$ cat config.mk
export PLATFORM = asap7
export DESIGN_NAME = wide_add_sequencer_flat
export DESIGN_NICKNAME = d
export VERILOG_FILES = /design/src/rtl/wide_add_sequencer_pkg.sv /design/src/rtl/wide_add_sequencer_if.sv /design/src/rtl/wide_add_sequencer_csa.sv /design/src/rtl/wide_add_sequencer.sv /design/src/flat_wrapper.sv
export SDC_FILE = /design/constraint.sdc
export NUM_CORES = 1
export LEC_CHECK = 0
export BUFFER_PORTS_ARGS = -buffer_cell BUFx2_ASAP7_75t_R
export CAP_MARGIN = 25
export CELL_PAD_IN_SITES_DETAIL_PLACEMENT = 1
export CELL_PAD_IN_SITES_GLOBAL_PLACEMENT = 2
export CORE_ASPECT_RATIO = 0.7
export CORE_MARGIN = 0.5
export CORE_UTILIZATION = 40
export CORNER = WC
export DETAILED_ROUTE_END_ITERATION = 8
export PLACE_DENSITY_LB_ADDON = 0.08
export SYNTH_ARGS = -nofsm -noshare
export SYNTH_HDL_FRONTEND = slang
export SYNTH_HIERARCHICAL = 1
export SYNTH_MINIMUM_KEEP_SIZE = 0
export SYNTH_SLANG_ARGS = --single-unit
$ cat constraint.sdc
# times in ps, capacitances in fF
create_clock -name clk -period 1600 [get_ports clk]
set_input_delay 240 -clock clk [delete_from_list [all_inputs] [get_ports clk]]
set_output_delay 240 -clock clk [all_outputs]
set_load 0.5 [all_outputs]
$ cat src/rtl/wide_add_sequencer_pkg.sv
// ---------------------------------------------------------------------------
// wide_add_sequencer_pkg
// Shared definitions for the 64-bit sequenced adder: slice geometry, FSM
// state encoding and the operand slice-select helper.
// ---------------------------------------------------------------------------
package wide_add_sequencer_pkg;

  // Slice width is fixed by the carry_select_adder port width.
  localparam int SLICE  = 16;
  localparam int NSLICE = 4;
  localparam int WIDTH  = SLICE * NSLICE;
  localparam int IDX_W  = 2;

  typedef enum logic [1:0] {
    ST_IDLE = 2'd0,
    ST_RUN  = 2'd1,
    ST_DONE = 2'd2
  } state_t;

  // Pick slice number i out of a full-width operand.
  function automatic logic [SLICE-1:0] slice_of(input logic [WIDTH-1:0] v,
                                                input logic [IDX_W-1:0] i);
    logic [SLICE-1:0] r;
    r = v[32'(i) * SLICE +: SLICE];
    return r;
  endfunction

endpackage

$ cat src/rtl/wide_add_sequencer_if.sv
// ---------------------------------------------------------------------------
// wide_add_sequencer_if
// Request/result bundle between a requester (master) and the sequenced
// adder (slave).
//   start      request pulse
//   a, b, cin  operands and initial carry, latched on an accepted start
//   busy       operation in progress
//   done       one-cycle pulse, sum/cout final
//   sum, cout  result and carry-out of the top bit
// ---------------------------------------------------------------------------
interface wide_add_sequencer_if;
  import wide_add_sequencer_pkg::*;

  logic             start;
  logic [WIDTH-1:0] a;
  logic [WIDTH-1:0] b;
  logic             cin;
  logic             busy;
  logic             done;
  logic [WIDTH-1:0] sum;
  logic             cout;

  modport master (output start, a, b, cin, input busy, done, sum, cout);
  modport slave  (input start, a, b, cin, output busy, done, sum, cout);

endinterface

$ cat src/rtl/wide_add_sequencer_csa.sv
// ---------------------------------------------------------------------------
// carry_select_adder
// 16-bit carry-select adder built from four 4-bit blocks. The lowest block
// ripples directly; each upper block precomputes its sum for carry-in 0 and
// 1 and the incoming block carry selects between them.
//   i0, i1  16-bit addends
//   cin     carry-in
//   out     {carry, sum[15:0]}
// ---------------------------------------------------------------------------
module carry_select_adder (
  input  logic [15:0] i0,
  input  logic [15:0] i1,
  input  logic        cin,
  output logic [16:0] out
);

  localparam int BLK  = 4;
  localparam int NBLK = 4;

  logic [NBLK:0] blk_c;
  logic [15:0]   s;

  assign blk_c[0] = cin;
  assign {blk_c[1], s[BLK-1:0]} = {1'b0, i0[BLK-1:0]} + {1'b0, i1[BLK-1:0]}
                                  + {4'd0, cin};

  for (genvar g = 1; g < NBLK; g++) begin : g_blk
    logic [BLK:0] r0;
    logic [BLK:0] r1;
    // Both candidate results exist before the block carry arrives.
    assign r0 = {1'b0, i0[g*BLK +: BLK]} + {1'b0, i1[g*BLK +: BLK]};
    assign r1 = r0 + 5'd1;
    assign s[g*BLK +: BLK] = blk_c[g] ? r1[BLK-1:0] : r0[BLK-1:0];
    assign blk_c[g+1]      = blk_c[g] ? r1[BLK]     : r0[BLK];
  end

  assign out = {blk_c[NBLK], s};

endmodule

$ cat src/rtl/wide_add_sequencer.sv
// ---------------------------------------------------------------------------
// wide_add_sequencer
// 64-bit adder that reuses one 16-bit carry_select_adder over four cycles,
// least-significant slice first, with the slice carry registered between
// passes.
//   clk  rising-edge clock
//   rst  synchronous active-high reset
//   bus  request/result bundle (slave side): start, a, b, cin in;
//        busy, done, sum, cout out (all outputs registered)
// ---------------------------------------------------------------------------
module wide_add_sequencer
  import wide_add_sequencer_pkg::*;
(
  input  logic                 clk,
  input  logic                 rst,
  wide_add_sequencer_if.slave  bus
);

  localparam logic [IDX_W-1:0] LAST_IDX = IDX_W'(NSLICE - 1);

  state_t           state;
  logic [WIDTH-1:0] a_q;
  logic [WIDTH-1:0] b_q;
  logic             carry_q;
  logic [IDX_W-1:0] idx;
  logic [WIDTH-1:0] sum_r;
  logic             cout_r;
  logic             busy_r;
  logic             done_r;

  logic [SLICE-1:0] op_a;
  logic [SLICE-1:0] op_b;
  logic [SLICE:0]   add_out;

  // Operand slice mux feeding the shared adder.
  always_comb begin
    op_a = slice_of(a_q, idx);
    op_b = slice_of(b_q, idx);
  end

  carry_select_adder u_csa (
    .i0  (op_a),
    .i1  (op_b),
    .cin (carry_q),
    .out (add_out)
  );

  // Sequencing FSM, operand latches and result write-back.
  always_ff @(posedge clk) begin
    if (rst) begin
      state   <= ST_IDLE;
      a_q     <= {WIDTH{1'b0}};
      b_q     <= {WIDTH{1'b0}};
      carry_q <= 1'b0;
      idx     <= {IDX_W{1'b0}};
      sum_r   <= {WIDTH{1'b0}};
      cout_r  <= 1'b0;
      busy_r  <= 1'b0;
      done_r  <= 1'b0;
    end else begin
      case (state)
        ST_IDLE, ST_DONE: begin
          if (bus.start) begin
            a_q     <= bus.a;
            b_q     <= bus.b;
            carry_q <= bus.cin;
            idx     <= {IDX_W{1'b0}};
            sum_r   <= {WIDTH{1'b0}};
            cout_r  <= 1'b0;
            state   <= ST_RUN;
            busy_r  <= 1'b1;
            done_r  <= 1'b0;
          end else begin
            state  <= ST_IDLE;
            busy_r <= 1'b0;
            done_r <= 1'b0;
          end
        end
        ST_RUN: begin
          sum_r[32'(idx) * SLICE +: SLICE] <= add_out[SLICE-1:0];
          carry_q <= add_out[SLICE];
          if (idx == LAST_IDX) begin
            cout_r <= add_out[SLICE];
            state  <= ST_DONE;
            busy_r <= 1'b0;
            done_r <= 1'b1;
          end else begin
            idx    <= idx + 2'd1;
            busy_r <= 1'b1;
            done_r <= 1'b0;
          end
        end
        default: begin
          state  <= ST_IDLE;
          busy_r <= 1'b0;
          done_r <= 1'b0;
        end
      endcase
    end
  end

  assign bus.busy = busy_r;
  assign bus.done = done_r;
  assign bus.sum  = sum_r;
  assign bus.cout = cout_r;

endmodule

$ cat src/flat_wrapper.sv
// flat-port wrapper written by rule: the top's interface ports become plain ports
module wide_add_sequencer_flat import wide_add_sequencer_pkg::*;
  (clk, rst, bus_start, bus_a, bus_b, bus_cin, bus_busy, bus_done, bus_sum, bus_cout);
  wide_add_sequencer_if bus_i ();
  input  logic clk;
  input  logic rst;
  input wire logic [$bits(bus_i.start)-1:0] bus_start;
  input wire logic [$bits(bus_i.a)-1:0] bus_a;
  input wire logic [$bits(bus_i.b)-1:0] bus_b;
  input wire logic [$bits(bus_i.cin)-1:0] bus_cin;
  output wire logic [$bits(bus_i.busy)-1:0] bus_busy;
  output wire logic [$bits(bus_i.done)-1:0] bus_done;
  output wire logic [$bits(bus_i.sum)-1:0] bus_sum;
  output wire logic [$bits(bus_i.cout)-1:0] bus_cout;
  assign bus_i.start = bus_start;
  assign bus_i.a = bus_a;
  assign bus_i.b = bus_b;
  assign bus_i.cin = bus_cin;
  assign bus_busy = bus_i.busy;
  assign bus_done = bus_i.done;
  assign bus_sum = bus_i.sum;
  assign bus_cout = bus_i.cout;
  wide_add_sequencer u_core (.clk(clk), .rst(rst), .bus(bus_i));
endmodule
==> Flow_metrics.wiki, run 1 <==
{| class="wikitable"
! Metric !! Value
|-
| Result of the run || finished, final reports clean
|-
| Gpl congestion || 0.542
|-
| Mean instance size in the synthesized netlist || around 0.13 sq um
|-
| CTS tree || built
|-
| Post-Route Skew || 9.16 ps
|-
| Number of nets in the layout || 1342
|-
| Remaining antenna violation count after routing || 0
|-
| Area Overhead vs Synth || 5.57%
|-
| Count of unresolved DRC violations after routing || 0
|-
| Tot GR Track Use || 10.5%
|-
| RSZ-0062 raised after global routing || false
|-
| Total count of hold-check failures in the final report || 0
|-
| # IOs || between 150 and 200
|-
| Power density of the placed cells || 1960 mW/mm^2
|-
| Clock Sink Count || 200
|-
| Post-CTS repair timing setup buffer count || 0
|-
| Post-synthesis async set-or-reset flop share || 0%
|-
| Number of standard-cell rows in the floorplan || 60
|-
| Maximum fanout along the worst path || 45
|-
| Number of diodes added for antenna fixing || 0
|-
| Proportion of layout cells with a drive suffix above 1 || a little over two fifths
|-
| Total setup violations reported at the end of the flow || 0
|-
| Combinational cell fraction of total power || 17.6%
|-
| Nature of the critical path startpoint || register
|-
| Internal Dissipation || between 200 and 250 uW
|-
| Pre-antenna DRT Iters || 4
|-
| Most common cell after layout, fill and taps aside || BUFx2
|-
| Post-synthesis instance total || 1191
|-
| Dominant synthesized flop cell || DFFHQNx1
|-
| Area used by multi-input combinational logic || between 60 and 70 sq um
|-
| Distinct cell type count after synthesis || 34
|-
| Count of final max-slew check failures || 0
|-
| Grt ovf || 0
|-
| Area of the mapped netlist || 152 sq um
|-
| Clock root cell || BUFx8
|-
| Die outline height || 17.3 um
|-
| Clock latency at the later pin of the worst-skew pair || ~120 ps
|-
| Clock share of power || 40.2%
|-
| Routed len/inst || 2.76 um
|-
| Most used cells in the layout excluding fill and tap cells || BUFx2, DFFHQNx1, OA211x2
|-
| Placed cell count || 1300
|-
| Maximum number of buffers from clock root to sink || 2
|-
| Largest net degree at the start of global routing || 87
|-
| Worst hold path class || register to register
|-
| Vias post-DR || 10100
|-
| Register clock-pin slew on the reported worst setup and hold paths || 22 ps
|-
| Number of H-tree levels || 4
|-
| Fill cell count || 2335
|-
| Synthesized Nets || ~1300
|-
| CP Data Arrival Time || approximately 1100 ps
|-
| Share of power burned in registers || a little over two fifths
|-
| Seq. cell area || 58.4 sq um
|-
| Initial drt markers || 302
|-
| R2r setup slk || just under 600 ps
|-
| Switching Fraction || 27.1%
|-
| Vias per inst || 7.59
|-
| Register bit total from synthesis || 200
|-
| Dpl cell area || around 150 sq um
|-
| Fin crit share || 63.8%
|-
| Type of the worst setup path || register to register
|-
| Dpl hpwl || 2600 um
|-
| Full die area || 421 sq um
|-
| Leakage power || 2.06 uW
|-
| Post-CTS resize count || 0
|-
| Total routed wirelength || 3670 um
|-
| Slew at the pin closest to its max-slew limit || 267 ps
|-
| Initial core utilization || 40.5%
|-
| Period minus WS final || 1021 ps
|-
| Required arrival time at the worst endpoint || 1691 ps
|-
| Final Non-Filler Cells || ~1300
|-
| Clock buffer count from CTS || 17
|-
| IR Drop Worst-Case VDD || about 0.73 mV
|-
| Highest Clock Rate || 980 MHz
|-
| Post-layout utilization of the core || between 40% and 50%
|-
| Setup TNS || 0 ps
|-
| Via count of the first global-routing pass || 9367
|-
| Type of element capturing the critical path || register
|-
| Share of synthesized area occupied by flip-flops and latches || a little under two fifths
|-
| Net Switching || 85.3 uW
|-
| Relative slew slack || 16.6%
|-
| Total of buffers placed on input and output ports || between 150 and 200
|-
| Hold slack final || roughly 93 ps
|-
| Cts-stage hold buffer count || 0
|-
| X dimension of the die || 24.3 um
|-
| Synth Warn # || 34
|-
| Final instance area || about 160 sq um
|-
| Core box area || 376 sq um
|-
| Wire length of the first global-routing pass || 5380 um
|-
| Number of max-cap violations || 0
|}
==> metal layers <==
layer,vias up,share of wire [%],global-route usage [%],routed length (um)
M2,5610,48,29.1,1780
M4,159,6.7,3.10,247
M6,0,0,0,0
M7,-,0,0,0
M1,3847,-,-,-
M5,0,2.6,2.31,94
M3,480,42,17.6,1550
==> cells in the mapped netlist, types with 3 or more instances <==
cell type | count | area (sq um)
AND3x1 | 4 | 0.350
XNOR2x2 | 7 | 1.12
OR2x2 | 64 | 5.60
OR3x1 | 4 | 0.350
AND4x2 | 5 | 0.583
BUFx4f | 6 | 0.700
BUFx6f | 14 | 2.04
DFFHQNx1 | 200 | 58.3
OA211x2 | 162 | 18.9
INVx1 | 124 | 5.42
FAx1 | 11 | 2.25
XOR2x1 | 4 | 0.700
XOR2x2 | 8 | 1.28
BUFx3 | 121 | 10.6
AOI21x1 | 3 | 0.350
OA21x2 | 4 | 0.408
AO21x1 | 33 | 2.89
NAND2x1 | 146 | 12.8
OAI21x1 | 96 | 11.2
OR4x1 | 65 | 6.63
MAJx2 | 4 | 0.525
AND2x2 | 12 | 1.05
BUFx2 | 78 | 5.69
==> critical path, stage by stage (launching register included) <==
cell	delay (ps)
DFFHQNx3	165
BUFx3	125
OR2x2	69
OAI21x1	17
AO21x1	48
AND2x2	37
FAx1	42
FAx1	40
INVx1	28
FAx1	97
AND4x1	68
AO21x1	35
AO31x2	44
AND4x2	60
AO21x2	40
AO32x1	36
OA21x2	33
==> worst paths after layout <==
path	from	cells past startpoint	to
setup / recovery	u_core/idx[1]$_SDFFE_PP0P_	16	u_core/carry_q$_SDFFE_PP0P_
hold / removal	u_core/bus.sum[2]$_SDFFE_PP0P_	2	u_core/bus.sum[2]$_SDFFE_PP0P_
setup reg to reg	u_core/idx[1]$_SDFFE_PP0P_	16	u_core/carry_q$_SDFFE_PP0P_
hold reg to reg	u_core/bus.sum[2]$_SDFFE_PP0P_	2	u_core/bus.sum[2]$_SDFFE_PP0P_
==> state kept, by name (all words and copies together) (netlist names) <==
signal / count
u_core/bus.busy: 1
u_core/bus.cout: 1
u_core/state: 2
u_core/idx: 2
u_core/a_q: 64
u_core/b_q: 64
u_core/carry_q: 1
u_core/bus.sum: 64
u_core/bus.done: 1
==> stage by stage <==
step                worst slack, ps  total power, uW
finish                          579              315
CTS                             576              317
global route                    527              324
global placement                591              192
detailed placement              580              192
floorplan                       725              190
==> kinds of logic (layout without fill, tap and decap cells) <==
group                      count (synthesis)  count (layout)  share of synthesized area, %
xor gates and xnor gates                  21              21                          2.27
adders and majority gates                 15              15                          1.82
buffers and inverters                    347             367                          16.5
and+or+nand+nor                          305             305                          18.4
AOI/OAI and AO/OA                        303             303                          22.7
DFF                                      200             200                          38.3
==> power groups by stage <==
stage          sequential (uW)  combinational [uW]  clock, uW
2_1_floorplan              135                54.7          0
3_3_place_gp               137                55.3          0
3_5_place_dp               137                55.5          0
4_1_cts                    133                55.7        128
5_1_grt                    133                58.5        132
6_report                   133                55.3        126
==> layout make-up <==
class,count,share of cell area [%]
multi-input combinational,644,42.8
sequential,200,36.3
timing repair buffer,210,9.64
clock buffer,21,4.19
inverter,126,3.49
tap,120,2.18
clock inverter,10,1.35
Note: power is estimated with default switching activity, not from simulation.
==> inputs of run 2 (changes only) <==
Settings changed: CORE_UTILIZATION 40 to 37.
Clock period 1600 ps to 1020 ps, I/O delays scaled along.
==> Flow_metrics.wiki, run 2 (synthesis gave the netlist of run 1 again) <==
{| class="wikitable"
! Metric !! Value
|-
| Internal Dissipation || 373 uW (+64%)
|-
| Setup TNS || 0 ps (unchanged)
|-
| Number of diodes added for antenna fixing || 0 (unchanged)
|-
| M3 wire length || 1590 um (+2.3%)
|-
| Number of nets in the layout || 1345 (+0.22%)
|-
| Clock root cell || BUFx8
|-
| Cell with the largest stage delay on the worst path || DFFHQNx3
|-
| Most common cell after layout, fill and taps aside || BUFx2
|-
| Count of unresolved DRC violations after routing || 0 (unchanged)
|-
| Dpl hpwl || 2680 um (+3.3%)
|-
| Total routed wirelength || 3730 um (+1.5%)
|-
| CP Data Arrival Time || 1009 ps (-103 ps)
|-
| Cts-stage hold buffer count || 0 (unchanged)
|-
| Largest net degree at the start of global routing || 105 (+21%)
|-
| X dimension of the die || 25.2 um (+3.8%)
|-
| Grt ovf || 0 (unchanged)
|-
| Final instance area || 162 sq um (+0.61%)
|-
| Relative slew slack || 14.1% (-2.5 points)
|-
| Leakage power || 2.09 uW (+1.4%)
|-
| Worst hold path class || input pin to register
|-
| Final Non-Filler Cells || 1339 (+0.60%)
|-
| Routed len/inst || 2.78 um (+0.92%)
|-
| Wire length of the first global-routing pass || 5480 um (+1.8%)
|-
| Dpl cell area || 152 sq um (+0.28%)
|-
| Post-CTS resize count || 0 (unchanged)
|-
| Period minus WS final || 922 ps (-98.3 ps)
|-
| Slew at the pin closest to its max-slew limit || 275 ps (+8.12 ps)
|-
| Highest Clock Rate || 1080 MHz (+11%)
|-
| Result of the run || finished, final reports clean
|-
| Combinational cell fraction of total power || 17.0% (-0.6 points)
|-
| Fin crit share || 90.4% (+27 points)
|-
| Gpl congestion || 0.543 (about the same)
|-
| Nature of the critical path startpoint || register
|-
| Power density of the placed cells || 3140 mW/mm^2 (+61%)
|-
| Post-CTS repair timing setup buffer count || 0 (unchanged)
|-
| Power after layout || 508 uW (+62%)
|-
| Largest stage delay on the critical path || 99 ps (-66 ps)
|-
| Vias post-DR || 10200 (+0.81%)
|-
| Required arrival time at the worst endpoint || 1106 ps (-585 ps)
|-
| # IOs || 199 (unchanged)
|-
| Total setup violations reported at the end of the flow || 0 (unchanged)
|-
| Maximum number of buffers from clock root to sink || 2 (unchanged)
|-
| Vias per inst || 7.60 (+0.21%)
|-
| Initial core utilization || 37.6% (-2.9 points)
|-
| Post-layout utilization of the core || 39.9% (-2.8 points)
|-
| Maximum fanout along the worst path || 63 (+40%)
|-
| Full die area || 454 sq um (+7.7%)
|-
| Post-Route Skew || 10.9 ps (+1.73 ps)
|-
| Tot GR Track Use || 9.91% (-0.59 points)
|-
| Initial drt markers || 350 (+16%)
|-
| Die outline height || 18.0 um (+3.7%)
|-
| Net Switching || 134 uW (+57%)
|-
| Register clock-pin slew on the reported worst setup and hold paths || 23 ps (about the same)
|-
| Total count of hold-check failures in the final report || 0 (unchanged)
|-
| Pre-antenna DRT Iters || 4 (unchanged)
|-
| Number of standard-cell rows in the floorplan || 62 (+3.3%)
|-
| Type of element capturing the critical path || register
|-
| Area Overhead vs Synth || 6.21%
|-
| M4 wirelength from detailed routing || 209 um (-15%)
|-
| RSZ-0062 raised after global routing || false
|-
| Switching Fraction || 26.3% (-0.82 points)
|-
| Via count of the first global-routing pass || 9290 (-0.82%)
|-
| Number of H-tree levels || 4 (unchanged)
|-
| Share of power burned in registers || 41.0% (-1.3 points)
|-
| CTS tree || built
|-
| Remaining antenna violation count after routing || 0 (unchanged)
|-
| Total of buffers placed on input and output ports || 198 (unchanged)
|-
| Core box area || 405 sq um (+7.7%)
|-
| Number of max-cap violations || 0 (unchanged)
|-
| Placed cell count || 1307 (+0.54%)
|-
| Clock buffer count from CTS || 17 (unchanged)
|-
| IR Drop Worst-Case VDD || 1.29 mV (+77%)
|-
| Most used cells in the layout excluding fill and tap cells || BUFx2, DFFHQNx1, OA211x2
|-
| Count of final max-slew check failures || 0 (unchanged)
|-
| Clock Sink Count || 200 (unchanged)
|-
| Worst-path cell chain || BUFx6f, BUFx2, OR2x2, OAI21x1, AO21x1, AND2x2, MAJx2, MAJx2, FAx1, INVx1, AND2x2, AO31x2, AND4x2, XNOR2x1, NAND2x1, OAI21x1
|-
| Type of the worst setup path || register to register
|-
| Proportion of layout cells with a drive suffix above 1 || 43.0% (+0.19 points)
|-
| Clock share of power || 42.1% (+1.9 points)
|-
| Clock latency at the later pin of the worst-skew pair || 117 ps (about the same)
|-
| DRT M2 WL || 1830 um (+2.8%)
|}
==> run 2: final timing paths <==
path                                                      start                               to  slack [ps]  depth (start not counted)
worst max-delay path                 u_core/idx[1]$_SDFFE_PP0P_  u_core/bus.sum[31]$_SDFFE_PP0P_          98                         16
worst max register to register       u_core/idx[1]$_SDFFE_PP0P_  u_core/bus.sum[31]$_SDFFE_PP0P_          98                         16
worst min-delay path                                   bus_a[2]       u_core/a_q[2]$_SDFFE_PP0P_          85                          2
worst min register to register  u_core/bus.sum[21]$_SDFFE_PP0P_  u_core/bus.sum[21]$_SDFFE_PP0P_          93                          2
==> run 2: metrics by stage <==
step | setup slack, ps | hold WS (ps)
floorplan | 145 | 91.3
global placement | 103 | 92.9
detailed placement | 97.7 | 93.4
CTS | 92.0 | 76.7
global route | 58.5 | 76.8
finish | 97.7 | 84.6
==> run 2: critical path: cells and delay by family (launching register included) <==
family | cells | cell delay [ps]
AND/OR/NAND/NOR | 5 | 227
buffers and inverters | 3 | 196
adder cells (fa/ha/maj) | 3 | 189
AO/OA/AOI/OAI | 4 | 130
flip-flops | 1 | 99
XOR/XNOR | 1 | 36
==> run 2: power by group through the flow <==
stage	clock network [uW]	logic, uW	registers, uW
finish	214	86.2	208
global route	222	91.3	209
CTS	217	87.0	208
detailed placement	0	86.6	214
global placement	0	86.5	214
floorplan	0	85.0	212
==> run 2: cell type report <==
class,instances,area [sq um]
sequential,200,58.4
inverter,126,5.61
clock inverter,8,1.74
timing repair buffer,213,15.8
tap,124,3.62
clock buffer,24,7.73
fill,2432,243
multi-input combinational,644,68.8
==> run 2: metal layers <==
layer  global-route usage, %  part of all wire [%]  vias up
M3                      16.8                    43      451
M4                      2.90                   5.6      171
M2                      26.9                    49     5704
M5                      2.14                   2.7        0
M1                         -                     -     3852
M6                         0                     0        0
M7                         0                     0        -
==> inputs of run 3 (changes only) <==
Settings changed: ABC_AREA set to 1, CORE_UTILIZATION 37 to 40.
Clock period 1020 ps to 1200 ps, I/O delays scaled along.
==> Flow_metrics.wiki, run 3 <==
{| class="wikitable"
! Metric !! Value
|-
| Area of the mapped netlist || 149 sq um (-2.1%)
|-
| Most common library cells after synthesis || OA21x2, INVx1, DFFHQNx1
|-
| Synth Warn # || 34 (unchanged)
|-
| Period minus WS final || 955 ps (+32.9 ps)
|-
| Synthesized Nets || 1293 (-3.1%)
|-
| Cts-stage hold buffer count || 0 (unchanged)
|-
| Full die area || 413 sq um (-9.0%)
|-
| # IOs || 199 (unchanged)
|-
| Slew at the pin closest to its max-slew limit || 268 ps (-7.09 ps)
|-
| Proportion of layout cells with a drive suffix above 1 || 41.3% (-1.8 points)
|-
| Leakage power || 2.02 uW (-3.6%)
|-
| Distinct cell type count after synthesis || 26 (-24%)
|-
| Worst slack after detailed placement || 255 ps (+157 ps)
|-
| Post-Route Skew || 10.2 ps (-0.666 ps)
|-
| Placed cell count || 1407 (+7.7%)
|-
| Initial core utilization || 40.7% (+3.1 points)
|-
| Gpl congestion || 0.549 (+1.2%)
|-
| Required arrival time at the worst endpoint || 1298 ps (+191 ps)
|-
| CTS tree || built
|-
| Most used cells in the layout excluding fill and tap cells || OA21x2, INVx1, BUFx2
|-
| Relative slew slack || 16.3% (+2.2 points)
|-
| Setup TNS || 0 ps (unchanged)
|-
| Final Non-Filler Cells || 1439 (+7.5%)
|-
| Type of the worst setup path || register to register
|-
| Mean instance size in the synthesized netlist || 0.130 sq um (+1.4%)
|-
| Remaining antenna violation count after routing || 0 (unchanged)
|-
| Count of final max-slew check failures || 0 (unchanged)
|-
| Nature of the critical path startpoint || register
|-
| Maximum number of buffers from clock root to sink || 2 (unchanged)
|-
| Pre-antenna DRT Iters || 5 (+1)
|-
| IR Drop Worst-Case VDD || 0.914 mV (-29%)
|-
| Worst Setup Slack, final || 245 ps (+147 ps)
|-
| Clock latency at the later pin of the worst-skew pair || 117 ps (about the same)
|-
| Register clock-pin slew on the reported worst setup and hold paths || 22 ps (about the same)
|-
| Dpl hpwl || 2680 um (-0.21%)
|-
| Worst hold path class || input pin to register
|-
| Largest net degree at the start of global routing || 83 (-21%)
|-
| Maximum fanout along the worst path || 14 (-78%)
|-
| Total setup violations reported at the end of the flow || 0 (unchanged)
|-
| Power density of the placed cells || 2570 mW/mm^2 (-18%)
|-
| Vias per inst || 7.17 (-5.6%)
|-
| Type of element capturing the critical path || register
|-
| Clock root cell || BUFx8
|-
| Power after layout || 437 uW (-14%)
|-
| Clock Sink Count || 200 (unchanged)
|-
| Most frequent cell after synthesis || OA21x2
|-
| Grt ovf || 0 (unchanged)
|-
| Hold slack final || 99.2 ps (+14.6 ps)
|-
| Post-CTS resize count || 0 (unchanged)
|-
| Die outline height || 17.1 um (-4.6%)
|-
| Core box area || 366 sq um (-9.5%)
|-
| Area used by multi-input combinational logic || 74.6 sq um (+8.4%)
|-
| Number of diodes added for antenna fixing || 0 (unchanged)
|-
| Vias post-DR || 10300 (+1.4%)
|-
| Most common cell after layout, fill and taps aside || OA21x2
|-
| Seq. cell area || 58.3 sq um (about the same)
|-
| Post-synthesis instance total || 1150 (-3.4%)
|-
| Wire length of the first global-routing pass || 5470 um (-0.20%)
|-
| Number of nets in the layout || 1451 (+7.9%)
|-
| Top cell type's share of synthesized area || 39.1% (+0.82 points)
|-
| Dominant synthesized flop cell || DFFHQNx1
|-
| Highest Clock Rate || 1050 MHz (-3.4%)
|-
| Result of the run || finished, final reports clean
|-
| RSZ-0062 raised after global routing || false
|-
| Post-CTS repair timing setup buffer count || 0 (unchanged)
|-
| Count of unresolved DRC violations after routing || 0 (unchanged)
|-
| Number of standard-cell rows in the floorplan || 59 (-4.8%)
|-
| Number of max-cap violations || 0 (unchanged)
|-
| Tot GR Track Use || 10.7% (+0.82 points)
|-
| Post-synthesis async set-or-reset flop share || 0% (unchanged)
|-
| Number of H-tree levels || 4 (unchanged)
|-
| Clock buffer count from CTS || 17 (unchanged)
|-
| CP Data Arrival Time || 1053 ps (+44 ps)
|-
| Share of synthesized area occupied by flip-flops and latches || 39.1% (+0.82 points)
|-
| Routed len/inst || 2.54 um (-8.8%)
|-
| Fill cell count || 2384 (-2.0%)
|-
| Initial drt markers || 167 (-52%)
|-
| Register bit total from synthesis || 200 (unchanged)
|-
| Fin crit share || 79.6% (-11 points)
|-
| X dimension of the die || 24.1 um (-4.6%)
|-
| Total of buffers placed on input and output ports || 198 (unchanged)
|-
| Via count of the first global-routing pass || 9745 (+4.9%)
|-
| Total count of hold-check failures in the final report || 0 (unchanged)
|-
| Dominant cells by area after synthesis || DFFHQNx1, OA21x2, NAND3x1
|-
| Most area-hungry cell type in the Yosys netlist || DFFHQNx1
|-
| Area Overhead vs Synth || 14.2%
|-
| Total routed wirelength || 3650 um (-2.0%)
|}
run 3: cell types whose count changed after synthesis, sizes merged, moves of 65 or more:
cell / before / now
AOI21: 3 / 78
BUF: 221 / 83
INV: 126 / 221
NAND3: 0 / 69
OA21: 4 / 254
OA211: 162 / 0
OAI21: 96 / 7
OR4: 65 / 0
run 3: cells by family after synthesis:
logic type	after synthesis	synth area share [%]
buf+inv	304	10.8
fa+ha+maj	12	1.60
compound gates	404	30.4
flops	200	39.1
xor+xnor	18	1.95
simple gates	212	16.1
run 3: per-stage QoR:
step / utilization, % / cell area [sq um]
after floorplan: - / 149
after global placement: 44.3 / 162
after detailed placement: 44.3 / 162
after CTS: 46.5 / 170
after global routing: 46.5 / 170
final: 46.5 / 170
run 3: report_power, final:
group / total [uW] / switching [uW] / internal (uW)
Combinational: 112 / 66.9 / 43.3
Clock: 152 / 68.8 / 82.6
Sequential: 174 / 3.16 / 170
run 3: cell type report:
class / instances / area share, %
Inverter: 221 / 5.76
Multi-Input combinational cell: 646 / 43.8
Clock buffer: 19 / 3.25
Sequential cell: 200 / 34.3
Clock inverter: 13 / 1.29
Timing Repair Buffer: 222 / 9.59
Tap cell: 118 / 2.02
run 3: per-layer routing:
layer	share of wire [%]	wire [um]	global-route usage, %	vias up
M2	49	1770	28.7	5707
M3	43	1570	18.6	480
M4	6.4	233	3.33	141
M1	-	-	-	3995
M5	2.2	81	2.16	0
M7	0	0	0	-
M6	0	0	0	0
run 3: final timing paths:
path,slack [ps],from,endpoint,cells past startpoint
setup / recovery,245,u_core/idx[0]$_SDFFE_PP0P_,u_core/bus.sum[12]$_SDFFE_PP0P_,14
hold / removal,99,bus_a[17],u_core/a_q[17]$_SDFFE_PP0P_,2
setup reg to reg,245,u_core/idx[0]$_SDFFE_PP0P_,u_core/bus.sum[12]$_SDFFE_PP0P_,14
hold reg to reg,102,u_core/bus.sum[16]$_SDFFE_PP0P_,u_core/bus.sum[16]$_SDFFE_PP0P_,3
run 3: critical path, cell delays in order (launching register included):
cell      delay (ps)
DFFHQNx1         111
INVx1             47
NOR2x1            87
BUFx2            110
AOI22x1           32
NAND2x1           43
NOR2x1            29
AOI21x1           29
MAJx2             42
FAx1             123
OAI21x1           80
AOI21x1           58
XNOR2x1           67
NAND3x1           46
AOI21x1           24
